This design was run with modified .lib files in place of the original ASAP7 PDK's. Gate delays, capacitances and power were changed (see the excerpt below), so these are not the results of the original ASAP7. The PDK's .lef, .gds and wire RC files are unchanged.

$ cat src/rtl/regfile_alu_sequencer.sv
// Command sequencer for the register-file/ALU datapath: valid/ready command FIFO, in-order issue FSM, read-response port.
// Optional RETIRE_COUNT_EN builds a 16-bit retired-command counter; otherwise retireCount is tied to 0.
module regfile_alu_sequencer #(
    parameter int DEPTH  = 4,
    parameter int DATA_W = 32,
    parameter int ADDR_W = 4
) (
    input  logic              clock,
    input  logic              reset,
    input  logic              cmdValid,
    output logic              cmdReady,
    input  logic [1:0]        cmdOp,
    input  logic [2:0]        cmdFunc,
    input  logic [ADDR_W-1:0] cmdDest,
    input  logic [ADDR_W-1:0] cmdLeft,
    input  logic [ADDR_W-1:0] cmdRight,
    input  logic [DATA_W-1:0] cmdImm,
    output logic              respValid,
    input  logic              respReady,
    output logic [DATA_W-1:0] respData,
    output logic              carryFlag,
    output logic              busy,
    output logic [DATA_W-1:0] regDataIn,
    output logic [2:0]        regFunc,
    output logic              regCrIn,
    output logic [ADDR_W-1:0] regLeftAddr,
    output logic [ADDR_W-1:0] regRightAddr,
    output logic [ADDR_W-1:0] regDestAddr,
    output logic              regWriteEn,
    output logic              regSelInput,
    input  logic [DATA_W-1:0] regDataOut,
    input  logic              regCrOut,
    output logic [15:0]       retireCount
);
    localparam int PTR_W = $clog2(DEPTH);
    localparam logic [PTR_W:0] PTR_ONE = 1;

    typedef enum logic [1:0] {OP_LOADI = 2'd0, OP_ALU = 2'd1, OP_ALUC = 2'd2, OP_READ = 2'd3} cmdOpT;
    typedef enum logic [1:0] {ISSUE, CARRY, READ, RESP} stateT;

    typedef struct packed {
        cmdOpT             op;
        logic [2:0]        func;
        logic [ADDR_W-1:0] dest;
        logic [ADDR_W-1:0] left;
        logic [ADDR_W-1:0] right;
        logic [DATA_W-1:0] imm;
    } cmdT;

    cmdT             fifoMem [DEPTH];
    cmdT             head;
    logic [PTR_W:0]  wrPtr, rdPtr;
    logic            empty, full, push, pop;
    stateT           state, stateNext;

    logic [DATA_W-1:0] dataInNext, respDataNext;
    logic [2:0]        funcNext;
    logic              crInNext, writeEnNext, selInputNext, respValidNext, carryNext;
    logic [ADDR_W-1:0] leftNext, rightNext, destNext;

    // Extra pointer bit distinguishes full from empty when the index bits match.
    assign empty    = (wrPtr == rdPtr);
    assign full     = (wrPtr[PTR_W] != rdPtr[PTR_W]) && (wrPtr[PTR_W-1:0] == rdPtr[PTR_W-1:0]);
    assign cmdReady = !full;
    assign push     = cmdValid && !full;
    assign head     = fifoMem[rdPtr[PTR_W-1:0]];
    assign busy     = !empty || (state != ISSUE);

    // NOTE: FIFO storage has no reset; the pointers alone define which entries are valid.
    always_ff @(posedge clock) begin
        if (push) begin
            fifoMem[wrPtr[PTR_W-1:0]] <= '{op: cmdOpT'(cmdOp), func: cmdFunc, dest: cmdDest,
                                           left: cmdLeft, right: cmdRight, imm: cmdImm};
        end
    end

    // NOTE: every always_comb output gets a default first so no path can infer a latch.
    always_comb begin
        stateNext     = state;
        pop           = 1'b0;
        dataInNext    = regDataIn;
        funcNext      = regFunc;
        crInNext      = regCrIn;
        leftNext      = regLeftAddr;
        rightNext     = regRightAddr;
        destNext      = regDestAddr;
        selInputNext  = regSelInput;
        writeEnNext   = 1'b0;
        respValidNext = respValid;
        respDataNext  = respData;
        carryNext     = carryFlag;
        unique case (state)
            ISSUE: if (!empty) begin
                pop = 1'b1;
                unique case (head.op)
                    OP_LOADI: begin
                        selInputNext = 1'b0;
                        dataInNext   = head.imm;
                        destNext     = head.dest;
                        writeEnNext  = 1'b1;
                    end
                    OP_ALU, OP_ALUC: begin
                        selInputNext = 1'b1;
                        funcNext     = head.func;
                        leftNext     = head.left;
                        rightNext    = head.right;
                        destNext     = head.dest;
                        crInNext     = (head.op == OP_ALUC) ? carryFlag : 1'b0;
                        writeEnNext  = 1'b1;
                        stateNext    = CARRY;
                    end
                    OP_READ: begin
                        leftNext  = head.left;
                        stateNext = READ;
                    end
                endcase
            end
            CARRY: begin
                carryNext = regCrOut;
                stateNext = ISSUE;
            end
            READ: begin
                respDataNext  = regDataOut;
                respValidNext = 1'b1;
                stateNext     = RESP;
            end
            RESP: if (respReady) begin
                respValidNext = 1'b0;
                stateNext     = ISSUE;
            end
        endcase
    end

    // NOTE: sequential state uses non-blocking assignments so all registers update from pre-edge values.
    always_ff @(posedge clock or posedge reset) begin
        if (reset) begin
            state        <= ISSUE;
            wrPtr        <= '0;
            rdPtr        <= '0;
            regDataIn    <= '0;
            regFunc      <= '0;
            regCrIn      <= 1'b0;
            regLeftAddr  <= '0;
            regRightAddr <= '0;
            regDestAddr  <= '0;
            regWriteEn   <= 1'b0;
            regSelInput  <= 1'b0;
            respValid    <= 1'b0;
            respData     <= '0;
            carryFlag    <= 1'b0;
        end else begin
            state        <= stateNext;
            if (push) wrPtr <= wrPtr + PTR_ONE;
            if (pop)  rdPtr <= rdPtr + PTR_ONE;
            regDataIn    <= dataInNext;
            regFunc      <= funcNext;
            regCrIn      <= crInNext;
            regLeftAddr  <= leftNext;
            regRightAddr <= rightNext;
            regDestAddr  <= destNext;
            regWriteEn   <= writeEnNext;
            regSelInput  <= selInputNext;
            respValid    <= respValidNext;
            respData     <= respDataNext;
            carryFlag    <= carryNext;
        end
    end

`ifdef RETIRE_COUNT_EN
    logic        retire;
    logic [15:0] retireCnt;

    // LOADI retires at issue, ALU/ALUC when leaving CARRY, READ at the response handshake.
    assign retire = (pop && head.op == OP_LOADI) || (state == CARRY) || (state == RESP && respReady);

    always_ff @(posedge clock or posedge reset) begin
        if (reset)       retireCnt <= '0;
        else if (retire) retireCnt <= retireCnt + 16'd1;
    end

    assign retireCount = retireCnt;
`else
    assign retireCount = '0;
`endif

endmodule

$ cat config.mk
export PLATFORM = asap7
export DESIGN_NAME = regfile_alu_sequencer
export DESIGN_NICKNAME = d
export VERILOG_FILES = /design/src/rtl/regfile_alu_sequencer.sv
export SDC_FILE = /design/constraint.sdc
export NUM_CORES = 1
export LEC_CHECK = 0
export BUFFER_PORTS_ARGS = -buffer_cell BUFx2_ASAP7_75t_R
export CAP_MARGIN = 40
export CORE_MARGIN = 1.5
export CORE_UTILIZATION = 55
export CORNER = TC
export CTS_CLUSTER_SIZE = 30
export DETAILED_ROUTE_END_ITERATION = 8
export PLACE_DENSITY = 0.87
export SLEW_MARGIN = 15
export SYNTH_ARGS = -nofsm -noshare
export SYNTH_HDL_FRONTEND = slang
export SYNTH_SLANG_ARGS = --single-unit
export TC_NLDM_LIB_FILES = /design/modified/asap7sc7p5t_AO_RVT_TT_nldm_211120.lib /design/modified/asap7sc7p5t_INVBUF_RVT_TT_nldm_220122.lib /design/modified/asap7sc7p5t_OA_RVT_TT_nldm_211120.lib /design/modified/asap7sc7p5t_SIMPLE_RVT_TT_nldm_211120.lib /design/modified/asap7sc7p5t_SEQ_RVT_TT_nldm_220123.lib
$ cat constraint.sdc
# times in ps, capacitances in fF
create_clock -name clock -period 740 [get_ports clock]
set_clock_uncertainty 5 [all_clocks]
set_input_delay 222 -clock clock [delete_from_list [all_inputs] [get_ports clock]]
set_output_delay 222 -clock clock [all_outputs]
set_load 5 [all_outputs]
$ cat asap7_excerpts/config.mk
# Some lines of asap7/config.mk
# The design's config.mk overrides what is set with ?=.
export DONT_USE_CELLS          = *x1p*_ASAP7* *xp*_ASAP7*
export DONT_USE_CELLS          += SDF* ICG*
export IO_PLACER_H             ?= M4
export IO_PLACER_V             ?= M5
export MIN_ROUTING_LAYER       ?= M2
export MIN_CLK_ROUTING_LAYER   ?= M4
export MAX_ROUTING_LAYER       ?= M7
$ cat asap7_excerpts/tech.lef
# Some lines of asap7/lef/asap7_tech_1x_201209.lef
LAYER M1
  TYPE ROUTING ;
  DIRECTION VERTICAL ;
  PITCH 0.036 ;
  WIDTH 0.018 ;
END M1
LAYER M2
  TYPE ROUTING ;
  DIRECTION HORIZONTAL ;
  WIDTH 0.018 ;
  PITCH 0.045 0.036 ;
END M2
LAYER M3
  TYPE ROUTING ;
  DIRECTION VERTICAL ;
  PITCH 0.036 ;
  WIDTH 0.018 ;
END M3
LAYER M4
  TYPE ROUTING ;
  DIRECTION HORIZONTAL ;
  PITCH 0.048 ;
  WIDTH 0.024 ;
END M4
LAYER M5
  TYPE ROUTING ;
  DIRECTION VERTICAL ;
  PITCH 0.048 ;
  WIDTH 0.024 ;
END M5
LAYER M6
  TYPE ROUTING ;
  DIRECTION HORIZONTAL ;
  PITCH 0.064 ;
  WIDTH 0.032 ;
END M6
LAYER M7
  TYPE ROUTING ;
  DIRECTION VERTICAL ;
  PITCH 0.064 ;
  WIDTH 0.032 ;
  TYPE ROUTING ;
  DIRECTION VERTICAL ;
END M7
# Some lines of asap7/lef/asap7sc7p5t_28_R_1x_220121a.lef
SITE asap7sc7p5t
  CLASS CORE ;
  SIZE 0.054 BY 0.270 ;
END asap7sc7p5t
$ cat asap7_excerpts/setRC.tcl
# Some lines of asap7/setRC.tcl
# Resistance in kohm and capacitance in fF, per um of wire. Final timing uses extracted values instead.
set_layer_rc -layer M2 -resistance 4.62311E-02 -capacitance 1.84542E-01
set_layer_rc -layer M3 -resistance 3.63251E-02 -capacitance 1.53955E-01
set_layer_rc -layer M4 -resistance 2.03083E-02 -capacitance 1.89434E-01
set_layer_rc -layer M5 -resistance 1.93005E-02 -capacitance 1.71593E-01
set_layer_rc -layer M6 -resistance 1.18619E-02 -capacitance 1.76146E-01
set_layer_rc -layer M7 -resistance 1.25311E-02 -capacitance 1.47030E-01
set_wire_rc -signal -resistance 3.23151E-02 -capacitance 1.73323E-01
set_wire_rc -clock -resistance 5.13971E-02 -capacitance 1.44549E-01
$ cat asap7_excerpts/modified/cells.lib
/* Modified .lib (not the original ASAP7 values) */
/* Excerpt of the modified library that the flow read. It holds, for a selection of cell families,
   the type with the most instances after synthesis of run 1. It also covers part of the worst setup
   path after layout of run 1. Delay tables are given for some arcs of that path, cut to the rows
   and columns near its slews and loads. Of an arc's conditions, only those that set its delay on
   the path are kept. Further tables are examples, with their first few index points only. Units and
   nominal conditions, the same in each file, are given once. Everything else is left out. */
/* /design/modified/asap7sc7p5t_AO_RVT_TT_nldm_211120.lib (modified) */
library (asap7sc7p5t_AO_RVT_TT_nldm_211120) {
  delay_model : table_lookup;
  capacitive_load_unit (1,ff);
  leakage_power_unit : "1pW";
  time_unit : "1ps";
  voltage_unit : "1V";
  input_threshold_pct_fall : 50;
  input_threshold_pct_rise : 50;
  nom_voltage : 0.7;
  output_threshold_pct_fall : 50;
  output_threshold_pct_rise : 50;
  slew_lower_threshold_pct_fall : 10;
  slew_lower_threshold_pct_rise : 10;
  slew_upper_threshold_pct_fall : 90;
  slew_upper_threshold_pct_rise : 90;
  lu_table_template (delay_template_7x7_x1) {
    variable_1 : input_net_transition;
    variable_2 : total_output_net_capacitance;
  }
  power_lut_template (power_template_7x7_x1) {
    variable_1 : input_transition_time;
    variable_2 : total_output_net_capacitance;
  }
  cell (AO21x1_ASAP7_75t_R) {
    area : 0.08748;
    leakage_power () {
      value : 67.9465;
    }
    pin (Y) {
      direction : output;
      function : "(A1 * A2) + (B)";
      timing () {
        related_pin : "A1";
        timing_sense : positive_unate;
        timing_type : combinational;
        cell_rise (delay_template_7x7_x1) {
          index_1 ("5, 10, 20");
          index_2 ("0.72, 1.44");
          values ( \
            "11.6117, 13.8907", \
            "12.3832, 14.6612", \
            "13.8005, 16.0809" \
          );
        }
      }
      internal_power () {
        related_pin : "B";
        when : "(!A1 * !A2)";
        rise_power (power_template_7x7_x1) {
          index_1 ("5, 10, 20");
          index_2 ("0.72, 1.44, 2.88");
          values ( \
            "0.0859112, 0.0893571, 0.0921783", \
            "0.0823752, 0.0856264, 0.0885513", \
            "0.0789106, 0.0816507, 0.0853417" \
          );
        }
      }
    }
    pin (A1) {
      direction : input;
      capacitance : 0.394778;
    }
    pin (A2) {
      direction : input;
      capacitance : 0.404714;
    }
    pin (B) {
      direction : input;
      capacitance : 0.405223;
    }
  }
}
/* /design/modified/asap7sc7p5t_INVBUF_RVT_TT_nldm_220122.lib (modified) */
library (asap7sc7p5t_INVBUF_RVT_TT_nldm_211120) {
  lu_table_template (delay_template_7x7_x1) {
    variable_1 : input_net_transition;
    variable_2 : total_output_net_capacitance;
  }
  cell (BUFx2_ASAP7_75t_R) {
    area : 0.0729;
    pin (Y) {
      direction : output;
      function : "A";
      timing () {
        related_pin : "A";
        timing_sense : positive_unate;
        timing_type : combinational;
        cell_rise (delay_template_7x7_x1) {
          index_1 ("5, 10");
          index_2 ("2.88, 5.76, 11.52");
          values ( \
            "23.5689, 30.5227, 43.8356", \
            "25.5568, 32.638, 45.8717" \
          );
        }
      }
    }
    pin (A) {
      direction : input;
      capacitance : 0.45948;
    }
  }
  cell (BUFx3_ASAP7_75t_R) {
    area : 0.08748;
    leakage_power () {
      value : 227.146;
    }
    pin (Y) {
      direction : output;
      function : "A";
    }
    pin (A) {
      direction : input;
      capacitance : 0.541447;
    }
  }
  cell (INVx1_ASAP7_75t_R) {
    area : 0.04374;
    leakage_power () {
      value : 31.2069;
    }
    pin (Y) {
      direction : output;
      function : "!A";
      timing () {
        related_pin : "A";
        timing_sense : negative_unate;
        timing_type : combinational;
        cell_rise (delay_template_7x7_x1) {
          index_1 ("5, 10, 20");
          index_2 ("0.72, 1.44");
          values ( \
            "7.59787, 10.8254", \
            "9.5693, 12.7775", \
            "12.7525, 16.7955" \
          );
        }
      }
    }
    pin (A) {
      direction : input;
      capacitance : 0.477345;
    }
  }
}
/* /design/modified/asap7sc7p5t_OA_RVT_TT_nldm_211120.lib (modified) */
library (asap7sc7p5t_OA_RVT_TT_nldm_211120) {
  lu_table_template (delay_template_7x7_x1) {
    variable_1 : input_net_transition;
    variable_2 : total_output_net_capacitance;
  }
  cell (OA21x2_ASAP7_75t_R) {
    area : 0.10206;
    leakage_power () {
      value : 160.04;
    }
    pin (Y) {
      direction : output;
      function : "(A1 * B) + (A2 * B)";
      timing () {
        related_pin : "A1";
        timing_sense : positive_unate;
        timing_type : combinational;
        cell_rise (delay_template_7x7_x1) {
          index_1 ("5, 10, 20");
          index_2 ("1.44, 2.88");
          values ( \
            "18.09, 21.2529", \
            "19.3944, 22.5551", \
            "22.2334, 25.3462" \
          );
        }
      }
    }
    pin (A1) {
      direction : input;
      capacitance : 0.554684;
    }
    pin (A2) {
      direction : input;
      capacitance : 0.584891;
    }
    pin (B) {
      direction : input;
      capacitance : 0.572654;
    }
  }
}
/* /design/modified/asap7sc7p5t_SIMPLE_RVT_TT_nldm_211120.lib (modified) */
library (asap7sc7p5t_SIMPLE_RVT_TT_nldm_211120) {
  lu_table_template (delay_template_7x7_x1) {
    variable_1 : input_net_transition;
    variable_2 : total_output_net_capacitance;
  }
  power_lut_template (power_template_7x7_x1) {
    variable_1 : input_transition_time;
    variable_2 : total_output_net_capacitance;
  }
  cell (AND2x2_ASAP7_75t_R) {
    area : 0.08748;
    leakage_power () {
      value : 98.8588;
    }
    pin (Y) {
      direction : output;
      function : "(A * B)";
      timing () {
        related_pin : "A";
        timing_sense : positive_unate;
        timing_type : combinational;
        cell_rise (delay_template_7x7_x1) {
          index_1 ("5, 10, 20");
          index_2 ("1.44, 2.88");
          values ( \
            "18.4443, 21.8454", \
            "19.594, 22.9849", \
            "21.7853, 25.1703" \
          );
        }
      }
    }
    pin (A) {
      direction : input;
      capacitance : 0.362494;
    }
    pin (B) {
      direction : input;
      capacitance : 0.394741;
    }
  }
  cell (NAND2x1_ASAP7_75t_R) {
    area : 0.08748;
    leakage_power () {
      value : 72.9884;
    }
    pin (Y) {
      direction : output;
      function : "(!A) + (!B)";
    }
    pin (A) {
      direction : input;
      capacitance : 1.01989;
    }
    pin (B) {
      direction : input;
      capacitance : 1.02004;
    }
  }
  cell (NAND3x1_ASAP7_75t_R) {
    area : 0.16038;
    pin (Y) {
      direction : output;
      function : "(!A) + (!B) + (!C)";
      timing () {
        related_pin : "B";
        timing_sense : negative_unate;
        timing_type : combinational;
        cell_rise (delay_template_7x7_x1) {
          index_1 ("10, 20, 40");
          index_2 ("1.44, 2.88, 5.76");
          values ( \
            "13.934, 18.7654, 28.2442", \
            "16.8895, 21.6932, 31.1577", \
            "22.5283, 27.8141, 37.3294" \
          );
        }
      }
    }
    pin (A) {
      direction : input;
      capacitance : 1.33239;
    }
    pin (B) {
      direction : input;
      capacitance : 1.29814;
    }
    pin (C) {
      direction : input;
      capacitance : 1.24424;
    }
  }
  cell (NOR2x1_ASAP7_75t_R) {
    area : 0.08748;
    leakage_power () {
      value : 64.8296;
    }
    pin (Y) {
      direction : output;
      function : "(!A * !B)";
      timing () {
        related_pin : "A";
        timing_sense : negative_unate;
        timing_type : combinational;
        cell_rise (delay_template_7x7_x1) {
          index_1 ("5, 10");
          index_2 ("0.72, 1.44");
          values ( \
            "11.6802, 15.211", \
            "13.5724, 17.1312" \
          );
        }
      }
      internal_power () {
        related_pin : "B";
        rise_power (power_template_7x7_x1) {
          index_1 ("5, 10");
          index_2 ("0.72, 1.44, 2.88");
          values ( \
            "0.182465, 0.186041, 0.18861", \
            "0.17668, 0.182182, 0.183709" \
          );
        }
      }
    }
    pin (A) {
      direction : input;
      capacitance : 0.911238;
    }
    pin (B) {
      direction : input;
      capacitance : 0.925634;
    }
  }
  cell (OR2x2_ASAP7_75t_R) {
    area : 0.08748;
    pin (Y) {
      direction : output;
      function : "(A) + (B)";
      timing () {
        related_pin : "A";
        timing_sense : positive_unate;
        timing_type : combinational;
        cell_rise (delay_template_7x7_x1) {
          index_1 ("10, 20, 40, 80");
          index_2 ("1.44, 2.88, 5.76");
          values ( \
            "19.0391, 22.2236, 27.8959", \
            "22.2026, 25.3459, 31.016", \
            "27.7516, 30.9304, 36.6103", \
            "35.3907, 38.679, 44.4093" \
          );
        }
      }
    }
    pin (A) {
      direction : input;
      capacitance : 0.380038;
    }
    pin (B) {
      direction : input;
      capacitance : 0.390573;
    }
  }
  cell (OR3x1_ASAP7_75t_R) {
    area : 0.08748;
    leakage_power () {
      value : 87.92;
    }
    pin (Y) {
      direction : output;
      function : "(A) + (B) + (C)";
    }
    pin (A) {
      direction : input;
      capacitance : 0.443632;
    }
    pin (B) {
      direction : input;
      capacitance : 0.414797;
    }
    pin (C) {
      direction : input;
      capacitance : 0.415011;
    }
  }
  cell (TIEHIx1_ASAP7_75t_R) {
    area : 0.04374;
    leakage_power () {
      value : 0.745308;
    }
    pin (H) {
      direction : output;
      function : "1";
    }
  }
  cell (XNOR2x1_ASAP7_75t_R) {
    area : 0.17496;
    pin (Y) {
      direction : output;
      function : "(A * B) + (!A * !B)";
      timing () {
        related_pin : "A";
        timing_sense : positive_unate;
        timing_type : combinational;
        when : "B";
        cell_fall (delay_template_7x7_x1) {
          index_1 ("40, 80");
          index_2 ("2.88, 5.76");
          values ( \
            "23.8445, 29.5715", \
            "29.1684, 34.8954" \
          );
        }
      }
    }
    pin (A) {
      direction : input;
      capacitance : 1.15487;
    }
    pin (B) {
      direction : input;
      capacitance : 1.15243;
    }
  }
  cell (XNOR2x2_ASAP7_75t_R) {
    area : 0.16038;
    leakage_power () {
      value : 186.864;
    }
    pin (Y) {
      direction : output;
      function : "(A * B) + (!A * !B)";
    }
    pin (A) {
      direction : input;
      capacitance : 0.739218;
    }
    pin (B) {
      direction : input;
      capacitance : 0.714664;
    }
  }
}
/* /design/modified/asap7sc7p5t_SEQ_RVT_TT_nldm_220123.lib (modified) */
library (asap7sc7p5t_SEQ_RVT_TT_nldm_220123) {
  lu_table_template (delay_template_7x7) {
    variable_1 : input_net_transition;
    variable_2 : total_output_net_capacitance;
  }
  power_lut_template (passive_power_template_7x1) {
    variable_1 : input_transition_time;
  }
  cell (DFFASRHQNx1_ASAP7_75t_R) {
    area : 0.37908;
    pin (QN) {
      direction : output;
      function : "IQN";
      timing () {
        related_pin : "CLK";
        timing_sense : non_unate;
        timing_type : rising_edge;
        cell_fall (delay_template_7x7) {
          index_1 ("10, 20");
          index_2 ("2.88, 5.76, 11.52");
          values ( \
            "81.3556, 97.2019, 122.713", \
            "85.3213, 101.17, 126.684" \
          );
        }
      }
    }
    pin (CLK) {
      direction : input;
      capacitance : 0.425867;
    }
    pin (D) {
      direction : input;
      capacitance : 0.516745;
    }
    pin (RESETN) {
      direction : input;
      capacitance : 0.680607;
    }
    pin (SETN) {
      direction : input;
      capacitance : 0.993094;
    }
    ff (IQN,IQNN) {
      clear : "!SETN";
      clocked_on : "CLK";
      next_state : "!D";
      preset : "!RESETN";
    }
  }
  cell (DFFHQNx1_ASAP7_75t_R) {
    area : 0.2916;
    leakage_power () {
      value : 261.9;
    }
    pin (QN) {
      direction : output;
      function : "IQN";
    }
    pin (CLK) {
      direction : input;
      capacitance : 0.436757;
      internal_power () {
        when : "(!D * !QN)";
        fall_power (passive_power_template_7x1) {
          index_1 ("5, 10");
          values ( \
            "0.545145, 0.541885" \
          );
        }
      }
    }
    pin (D) {
      direction : input;
      capacitance : 0.514116;
    }
    ff (IQN,IQNN) {
      clocked_on : "CLK";
      next_state : "!D";
    }
  }
}
The following results are with the modified .lib, not the original.
# [The excerpt's cells in the synthesized netlist of run 1]
[synth_cell_usage] cell_type="AO21x1" n=254 total_area_um2=22.220
[synth_cell_usage] cell_type="DFFHQNx1" n=196 total_area_um2=57.154
[synth_cell_usage] cell_type="NOR2x1" n=196 total_area_um2=17.146
[synth_cell_usage] cell_type="INVx1" n=169 total_area_um2=7.392
[synth_cell_usage] cell_type="BUFx3" n=150 total_area_um2=13.122
[synth_cell_usage] cell_type="BUFx2" n=109 total_area_um2=7.946
[synth_cell_usage] cell_type="DFFASRHQNx1" n=92 total_area_um2=34.875
[synth_cell_usage] cell_type="NAND2x1" n=85 total_area_um2=7.436
[synth_cell_usage] cell_type="OA21x2" n=81 total_area_um2=8.267
[synth_cell_usage] cell_type="OR3x1" n=34 total_area_um2=2.974
[synth_cell_usage] cell_type="OR2x2" n=16 total_area_um2=1.400
[synth_cell_usage] cell_type="AND2x2" n=7 total_area_um2=0.612
[synth_cell_usage] cell_type="XNOR2x2" n=5 total_area_um2=0.802
[synth_cell_usage] cell_type="XNOR2x1" n=2 total_area_um2=0.350
[synth_cell_usage] cell_type="NAND3x1" n=1 total_area_um2=0.160
[synth_cell_usage] cell_type="TIEHIx1" n=1 total_area_um2=0.044
[synth_cell_usage] cell_type="other types (20)" n=188 total_area_um2=26.157
[synth_cell_usage] cell_type="all cells" n=1586 total_area_um2=208.057

# [Cell delays on the worst setup path of the routed design of run 1]
# Extracted parasitics: loads include the wires, and delays are computed at the effective capacitance, not at the whole load.
[layout_launch] path_kind="reg2out" launch_clock_arrival_ps=109.7
[layout_path_arcs] cell_type="DFFASRHQNx1" arc="CLK -> QN" edge_in_out="rise -> fall" input_wire_delay_ps=0.0 input_slew_ps=16.8 load_fF=4.38 cell_delay_ps=92.1
[layout_path_arcs] cell_type="XNOR2x1" arc="A -> Y" edge_in_out="fall -> fall" input_wire_delay_ps=0.4 input_slew_ps=59.0 load_fF=4.79 cell_delay_ps=29.9
[layout_path_arcs] cell_type="NAND3x1" arc="B -> Y" edge_in_out="fall -> rise" input_wire_delay_ps=0.5 input_slew_ps=29.8 load_fF=3.03 cell_delay_ps=25.0
[layout_path_arcs] cell_type="OR2x2" arc="A -> Y" edge_in_out="rise -> rise" input_wire_delay_ps=0.5 input_slew_ps=33.6 load_fF=0.63 cell_delay_ps=24.2
[layout_path_arcs] cell_type="BUFx2" arc="A -> Y" edge_in_out="rise -> rise" input_wire_delay_ps=0.1 input_slew_ps=7.7 load_fF=5.77 cell_delay_ps=31.1
[layout_path_end] arrival_time_ps=314.6 required_ps=513.0 slack_ps=198.4

The following results are with the modified .lib, not the original.
==> results.cfg, run 1 <==
[die]
core-area_um2 = 372
row_count = 71
die_w_um = 22.4
io-pin-count = 188
die_y_um = 22.4
start_util_pct = 56.0
die_area_um2 = 504

[clock_network]
clock-sinks = 288
cts_setup_buffers = 0
hold_buffers = 0
clockRootBuffer = BUFx4
cts-buffers-inserted = 37
clk_latency_ps = 112
htreeDepth = 2
clockBufferDepth = 3
clk_pin_slew_ps = 17
tritoncts = built
ctsResizeCount = 0

[timing]
max_freq_mhz = 1850
rsz0062_at_grt = no
tns_ps = 0
fin_crit_ps = 542
slew_viol_final = 0
max_slew_margin_pct = 28.8
hold_violations = 0
holdWs_ps = 61.3
timing_worst_slew_pin_value_ps = 228
setup_viol = 0
min_period_over_period_pct = 73.2

[routing]
wl_um = 3750
dr_wl_m4_um = 448
wl_m2_um = 1400
drc = 0
m3_length_um = 1720
vias = 12500
postRouteAntennaNets = 0
wl_per_cell_um = 2.10
via_per_inst = 7.03
drtIter0Drc = 384
firstDrtPassIters = 4

[setup_path]
r2r_cells = 6
cp-start-kind = register
cp.required_ps = 513
rrSetupSlack_ps = 243
r2r-start = rdPtr[1]$_DFFE_PP0P_
cp-end-kind = output pin
critPathLaunch = wrPtr[1]$_DFFE_PP0P_
cp_data_arrival_time_ps = 315
crit_type = register to output pin
worstReg2RegEnd = regDataIn[4]$_DFFE_PP0P_
cp_max_fo = 5
cp-endpoint = busy

[grt]
grtUsageTotal_pct = 8.84
grt_max_degree = 102
grt_pass1_wl_um = 5870
grt_pass1_vias = 11600
grt-ovfl-total = 0

[yosys]
avgSynthCellArea_um2 = 0.131
synth-simple-area-share_pct = 14.9
seq_area_frac_synth_pct = 44.2
synth_cell_type_count = 36
synth_fa_ha_area_share_pct = 0
synth-compound-area-share_pct = 22.2
synth_comb_area_leader = compound AO/OA/AOI/OAI gates
synth.cell_area_um2 = 208
syn_inst = 1586
synth_xor_area_share_pct = 0.708
yosysWarnings = 1
synth-seq-cells = 288

[power]
pwr_density_cell_nw_per_um2 = 13000
leakagePower_nw = 150
peakVddDrop_v = 0.00351

[final_layout]
area_growth_pct = 1.67
final_common_cell = AO21x1
drive_above_1_share_pct = 28.5
layout.nets = 1698
antenna_cells = 0
final_cell_mix = 254 x AO21x1, 196 x NOR2x1, 196 x DFFHQNx1

[placement]
hpwl_um = 2450
portBuffers = 171
gp_congestion = 0.549

[status]
status = completed

[flow_run]
drv_cap = 0

[min_path]
hp-class = register to register
==> worst max-delay path: stages, from the launching register on <==
cell and delay (ps):
DFFASRHQNx1 92, XNOR2x1 30, NAND3x1 25, OR2x2 24, BUFx2 31
==> synth_stat cells, drive strengths merged <==
cell         n  share of area, %
AND3         2             0.084
OA211       79               4.4
DFFHQN     196                27
OR4          1             0.049
AO32         2              0.11
OAI21       17              0.95
OA22         1             0.070
AOI211       4              0.34
OR5          1             0.056
DFFASRHQN   92                17
AO211       13               1.5
AND4         5              0.25
XNOR2        7              0.55
AND2         7              0.29
TIELO        1             0.021
OA21        81               4.0
BUF        312                14
INV        171               3.6
AO22         1             0.063
AO31         1              0.11
TIEHI        1             0.021
NOR2       197               8.3
AO21       254                11
XOR2         2              0.15
OR2         16              0.67
OR3         34               1.4
AOI21        1             0.056
NAND3        2              0.22
NAND2       85               3.6
==> where the power goes <==
part | internal (mW) | switching [mW] | leakage [nW] | total [mW]
Sequential | 0.848 | 0.136 | 70.8 | 0.984
Combinational | 0.721 | 0.667 | 67.8 | 1.39
Clock | 0.232 | 0.148 | 11.8 | 0.380
Total | 1.80 | 0.951 | 150 | 2.75
==> worst min path at each step <==
stage | slack, ps | startpoint | cells after the start | end
2_1_floorplan | 59 | respValid$_DFFE_PP0P_ | 2 | respValid$_DFFE_PP0P_
5_1_grt | 64 | respValid$_DFFE_PP0P_ | 2 | respValid$_DFFE_PP0P_
4_1_cts | 62 | respValid$_DFFE_PP0P_ | 2 | respValid$_DFFE_PP0P_
6_report | 61 | respValid$_DFFE_PP0P_ | 2 | respValid$_DFFE_PP0P_
3_3_place_gp | 60 | respValid$_DFFE_PP0P_ | 2 | respValid$_DFFE_PP0P_
3_5_place_dp | 62 | respValid$_DFFE_PP0P_ | 2 | respValid$_DFFE_PP0P_
==> stage by stage <==
stage | total power [mW] | utilization [%] | std cells | instance area (um^2) | setup WS, ps
finish | 2.75 | 56.9 | 1781 | 212 | 198
global route | 2.85 | 56.9 | 1781 | 212 | 180
CTS | 2.75 | 56.6 | 1777 | 210 | 190
detailed placement | 2.37 | 54.3 | 1711 | 202 | 257
global placement | 2.35 | 54.1 | 1709 | 201 | 267
floorplan | 2.57 | - | 1692 | 213 | 272
==> sequential cells by signal, indices dropped and copies added (netlist names), 2 cells and up <==
signal,flops
regDataIn,32
fifoMem,196
regDestAddr,4
respData,32
wrPtr,3
regFunc,3
regRightAddr,4
state,2
rdPtr,3
regLeftAddr,4
==> cell type report <==
cell class / count / area [um^2]
well taps: 142 / 4.14
repair buffers: 193 / 15.8
clock buffers: 62 / 8.28
fillers: 1805 / 160
inverters: 171 / 7.54
tie cells: 108 / 4.72
flip-flops and latches: 288 / 92.0
clock inverters: 4 / 0.219
multi-input cells: 813 / 78.8
==> routing by layer <==
| metal | global-route usage [%] | share of wire [%] | up-vias |
|---|---|---|---|
| M7 | 0 | 0 | - |
| M6 | 0 | 0 | 0 |
| M5 | 3.10 | 4.7 | 0 |
| M4 | 3.15 | 12 | 151 |
| M3 | 16.9 | 46 | 783 |
| M2 | 20.3 | 37 | 6735 |
| M1 | - | - | 4848 |
==> kinds of logic after synthesis <==
group	after synthesis
buffers and inverters	483
flip-flops	288
AO/OA/AOI/OAI	454
other	2
AND/OR/NAND/NOR	350
XOR/XNOR	9
Power figures use the tool's default switching activity.
==> run 2, diff against run 1 <==
Settings changed: CORE_UTILIZATION 55 to 53, PLACE_DENSITY 0.87 to 0.88.
Clock period 740 ps to 440 ps, I/O delays scaled along.
The following results are with the modified .lib, not the original.
==> results.cfg, run 2 (synthesis gave the netlist of run 1 again) <==
[status]
status = completed

[final_layout]
antenna_cells = 0
area_growth_pct = 2.56
final_common_cell = AO21x1
fillers = 1844
largest_register_ffs = 196
final_cell_mix = 254 x AO21x1, 196 x NOR2x1, 196 x DFFHQNx1
layout.nets = 1715
drive_above_1_share_pct = 29.4
design_area_um2 = 213

[die]
die_area_um2 = 520
row_count = 72
start_util_pct = 54.2
core-area_um2 = 384
io-pin-count = 188
die_y_um = 22.8
die_w_um = 22.8

[setup_path]
cp-start-kind = register
cp-end-kind = output pin
r2r-start = rdPtr[1]$_DFFE_PP0P_
rrSetupSlack_ps = 54
cp.required_ps = 303
r2r_cells = 7
worstReg2RegEnd = regDataIn[27]$_DFFE_PP0P_
cp_max_fo = 4
cp_data_arrival_time_ps = 287
crit_type = register to output pin

[routing]
vias = 12500
wl_per_cell_um = 2.08
drtIter0Drc = 321
wl_um = 3750
firstDrtPassIters = 4
via_per_inst = 6.92
drc = 0
postRouteAntennaNets = 0

[clock_network]
clk_latency_ps = 111
tritoncts = built
clockRootBuffer = BUFx4
cts-buffers-inserted = 38
clock-sinks = 288
hold_buffers = 0
clk_pin_slew_ps = 18
htreeDepth = 2
clockBufferDepth = 3

[timing]
hold_violations = 0
max_freq_mhz = 2360
setup_viol = 0
rsz0062_at_grt = no
fin_crit_ps = 424
fin_ws_ps = 15.6
holdWs_ps = 32.9
max_slew_margin_pct = 34.8
timing_worst_slew_pin_value_ps = 209
slew_viol_final = 0
tns_ps = 0
min_period_over_period_pct = 96.4

[grt]
grtUsageTotal_pct = 8.51
grt-ovfl-total = 0
grt_pass1_vias = 11500
grt_max_degree = 67
grt_pass1_wl_um = 5930

[placement]
portBuffers = 171
gp_congestion = 0.544
post_dp_cell_area_um2 = 204
hpwl_um = 2540
place_ws_ps = 58.9

[power]
leakagePower_nw = 153
pwr_density_cell_nw_per_um2 = 22000
peakVddDrop_v = 0.00567

[min_path]
min_to = fifoMem[0][41]$_DFFE_PP_
hp-class = primary input to register
hold_start = cmdDest[1]
hold_depth = 2

[flow_run]
drv_cap = 0
## run 2: cell count changes in the layout (fill, tap and decap cells not counted), moves of 2 or more
cell / before / now
BUFx2: 188 / 183
BUFx8: 34 / 36
BUFx4f: 2 / 6
BUFx6f: 1 / 11
BUFx3: 19 / 26
BUFx16f: 5 / 2
INVx1: 170 / 168
INVx4: 0 / 2
INVx3: 2 / 6
## run 2: stage by stage
step	utilization (%)	std cells	power [mW]
5_1_grt	55.5	1802	4.86
3_3_place_gp	52.8	1724	3.97
6_report	55.5	1802	4.70
2_1_floorplan	-	1692	4.32
3_5_place_dp	53.0	1726	4.03
4_1_cts	55.5	1799	4.70
## run 2: timing repair
| item | CTS | global route |
|---|---|---|
| setup buffers | 4 | 3 |
| gates resized for setup | 0 | 2 |
| setup endpoints to repair | 2 | 1 |
| pin swaps | 0 | 3 |
| gates cloned | 0 | 0 |
## run 2: per-layer routing
layer / GRT usage, % / vias to the layer above / routed length [um]
M2: 19.4 / 6647 / 1360
M4: 3.55 / 133 / 493
M5: 2.41 / 2 / 148
M1: - / 4884 / -
M6: 0 / 0 / 0
M3: 16.4 / 805 / 1750
M7: 0 / - / 0
## run 2: worst max-delay path by stage
stage	startpoint	to	depth (start not counted)	slack, ps
2_1_floorplan	reset	carryFlag$_DFFE_PP0P_	1	62
3_3_place_gp	rdPtr[1]$_DFFE_PP0P_	regDataIn[28]$_DFFE_PP0P_	6	74
3_5_place_dp	rdPtr[1]$_DFFE_PP0P_	regDataIn[25]$_DFFE_PP0P_	6	59
4_1_cts	rdPtr[0]$_DFFE_PP0P_	busy	4	2
5_1_grt	wrPtr[1]$_DFFE_PP0P_	busy	4	0.2
6_report	rdPtr[1]$_DFFE_PP0P_	busy	4	16
## run 2: report_power, final
| part | total, mW | leakage, nW | internal [mW] | switching [mW] |
|---|---|---|---|---|
| registers | 1.66 | 70.8 | 1.43 | 0.230 |
| logic | 2.37 | 69.3 | 1.24 | 1.13 |
| clock network | 0.666 | 12.6 | 0.410 | 0.257 |
| total | 4.70 | 153 | 3.08 | 1.62 |
## run 2: layout make-up
class	instances	area [um^2]	area share, %
tap	144	4.20	1.97
multi-input combinational	813	78.8	36.9
sequential	288	92.0	43.1
tie	108	4.72	2.21
clock inverter	8	0.598	0.280
clock buffer	61	8.53	4.00
inverter	171	7.54	3.53
timing repair buffer	209	16.9	7.94
## run 2: critical path, stage by stage, from the launching register on
cell	delay, ps
DFFASRHQNx1	77
XNOR2x1	27
NAND3x1	23
OR2x2	24
BUFx4f	24
==> run 3, diff against run 2 <==
Settings changed: CELL_PAD_IN_SITES_DETAIL_PLACEMENT set to 1, CELL_PAD_IN_SITES_GLOBAL_PLACEMENT set to 2, CORE_UTILIZATION 53 to 35.
The following results are with the modified .lib, not the original.
==> results.cfg, run 3 (synthesis gave the netlist of run 1 again) <==
[status]
status = completed

[timing]
hold_violations = 0
fin_crit_ps = 423
slew_viol_final = 0
setup_viol = 0
rsz0062_at_grt = no
tns_ps = 0
holdWs_ps = 42.7
timing_worst_slew_pin_value_ps = 212
min_period_over_period_pct = 96.1
max_freq_mhz = 2370
max_slew_margin_pct = 33.9

[min_path]
hp-class = primary input to async pin

[routing]
drtIter0Drc = 187
via_per_inst = 6.80
vias = 12200
wl_um = 4190
postRouteAntennaNets = 0
wl_per_cell_um = 2.33
firstDrtPassIters = 3
drc = 0

[power]
power.total_mw = 4.63
leakagePower_nw = 151
peakVddDrop_v = 0.00476
pwr_density_cell_nw_per_um2 = 21800

[final_layout]
largest_register_ffs = 196
drive_above_1_share_pct = 27.7
area_growth_pct = 1.87
antenna_cells = 0
design_area_um2 = 212
layout.nets = 1693
final_cell_mix = 254 x AO21x1, 196 x NOR2x1, 196 x DFFHQNx1
final_common_cell = AO21x1
fillers = 3341

[die]
die_area_um2 = 750
core-area_um2 = 585
die_y_um = 27.4
io-pin-count = 188
row_count = 89
start_util_pct = 35.6
die_w_um = 27.4

[setup_path]
cp_data_arrival_time_ps = 286
cp.required_ps = 303
cp-start-kind = register
worstReg2RegEnd = regDataIn[23]$_DFFE_PP0P_
crit_type = register to output pin
r2r_cells = 7
r2r-start = rdPtr[1]$_DFFE_PP0P_
cp_max_fo = 4
cp-end-kind = output pin
rrSetupSlack_ps = 58

[grt]
grtUsagem2_pct = 15.3
m4_usage_pct = 2.38
grt-ovfl-total = 0
grt_pass1_wl_um = 6480
grt_pass1_vias = 11900
grt_max_degree = 118
grtUsageTotal_pct = 6.60
grt_busiest_layer = M2
gr-usage-m3_pct = 12.9

[clock_network]
ctsResizeCount = 0
clock-sinks = 288
clockRootBuffer = BUFx8
clk_pin_slew_ps = 19
cts_setup_buffers = 4
tritoncts = built
clockBufferDepth = 3
clk_latency_ps = 99
cts-buffers-inserted = 19
htreeDepth = 1
hold_buffers = 0

[placement]
hpwl_um = 2930
gp_congestion = 0.538
portBuffers = 171
post_dp_cell_area_um2 = 204

[flow_run]
drv_cap = 0
run 3: cell types whose count changed in the layout (fill, tap and decap cells not counted), moves of 4 or more:
cell,before,now
BUFx16f,2,17
BUFx2,183,174
BUFx3,26,22
BUFx4,6,0
BUFx4f,6,2
BUFx8,36,3
run 3: routing by layer:
metal | wire [um] | share of wire [%] | up-vias
M7 | 0 | 0 | -
M2 | 1760 | 42 | 6804
M5 | 155 | 3.7 | 4
M3 | 1910 | 46 | 489
M6 | 0 | 0 | 0
M4 | 359 | 8.6 | 107
M1 | - | - | 4824
run 3: power breakdown:
group / internal (mW) / switching [mW] / leakage [nW]
combinational: 1.23 / 1.13 / 68.9
sequential: 1.43 / 0.228 / 70.8
clock: 0.355 / 0.260 / 11.4
total: 3.01 / 1.62 / 151
run 3: layout make-up:
cell class                      count  area [um^2]  area share, %
Sequential cell                   288         92.0           43.4
Multi-Input combinational cell    813         78.8           37.2
Timing Repair Buffer              206         16.5           7.81
Inverter                          171         7.54           3.56
Clock buffer                       26         6.46           3.05
Tap cell                          178         5.19           2.45
Tie cell                          108         4.72           2.23
Clock inverter                      7        0.642          0.303
run 3: worst max path at each step:
| stage | startpoint | end | cells past startpoint |
|---|---|---|---|
| 6_report | wrPtr[0]$_DFFE_PP0P_ | busy | 4 |
| 5_1_grt | rdPtr[1]$_DFFE_PP0P_ | busy | 4 |
| 4_1_cts | wrPtr[0]$_DFFE_PP0P_ | busy | 4 |
| 3_5_place_dp | rdPtr[1]$_DFFE_PP0P_ | regDataIn[20]$_DFFE_PP0P_ | 6 |
| 3_3_place_gp | rdPtr[1]$_DFFE_PP0P_ | regDataIn[25]$_DFFE_PP0P_ | 6 |
| 2_1_floorplan | reset | carryFlag$_DFFE_PP0P_ | 1 |
run 3: metrics by stage:
step,setup WS (ps),cells,utilization [%]
floorplan,62.0,1692,-
global placement,67.6,1758,34.8
detailed placement,57.4,1758,34.8
CTS,13.2,1795,36.1
global route,3.18,1797,36.2
finish,17.4,1797,36.2
run 3: worst max-delay path: stages, from the launching register on:
cell and delay (ps):
DFFASRHQNx1 79, XNOR2x1 27, NAND3x1 24, OR2x2 23, BUFx2 32
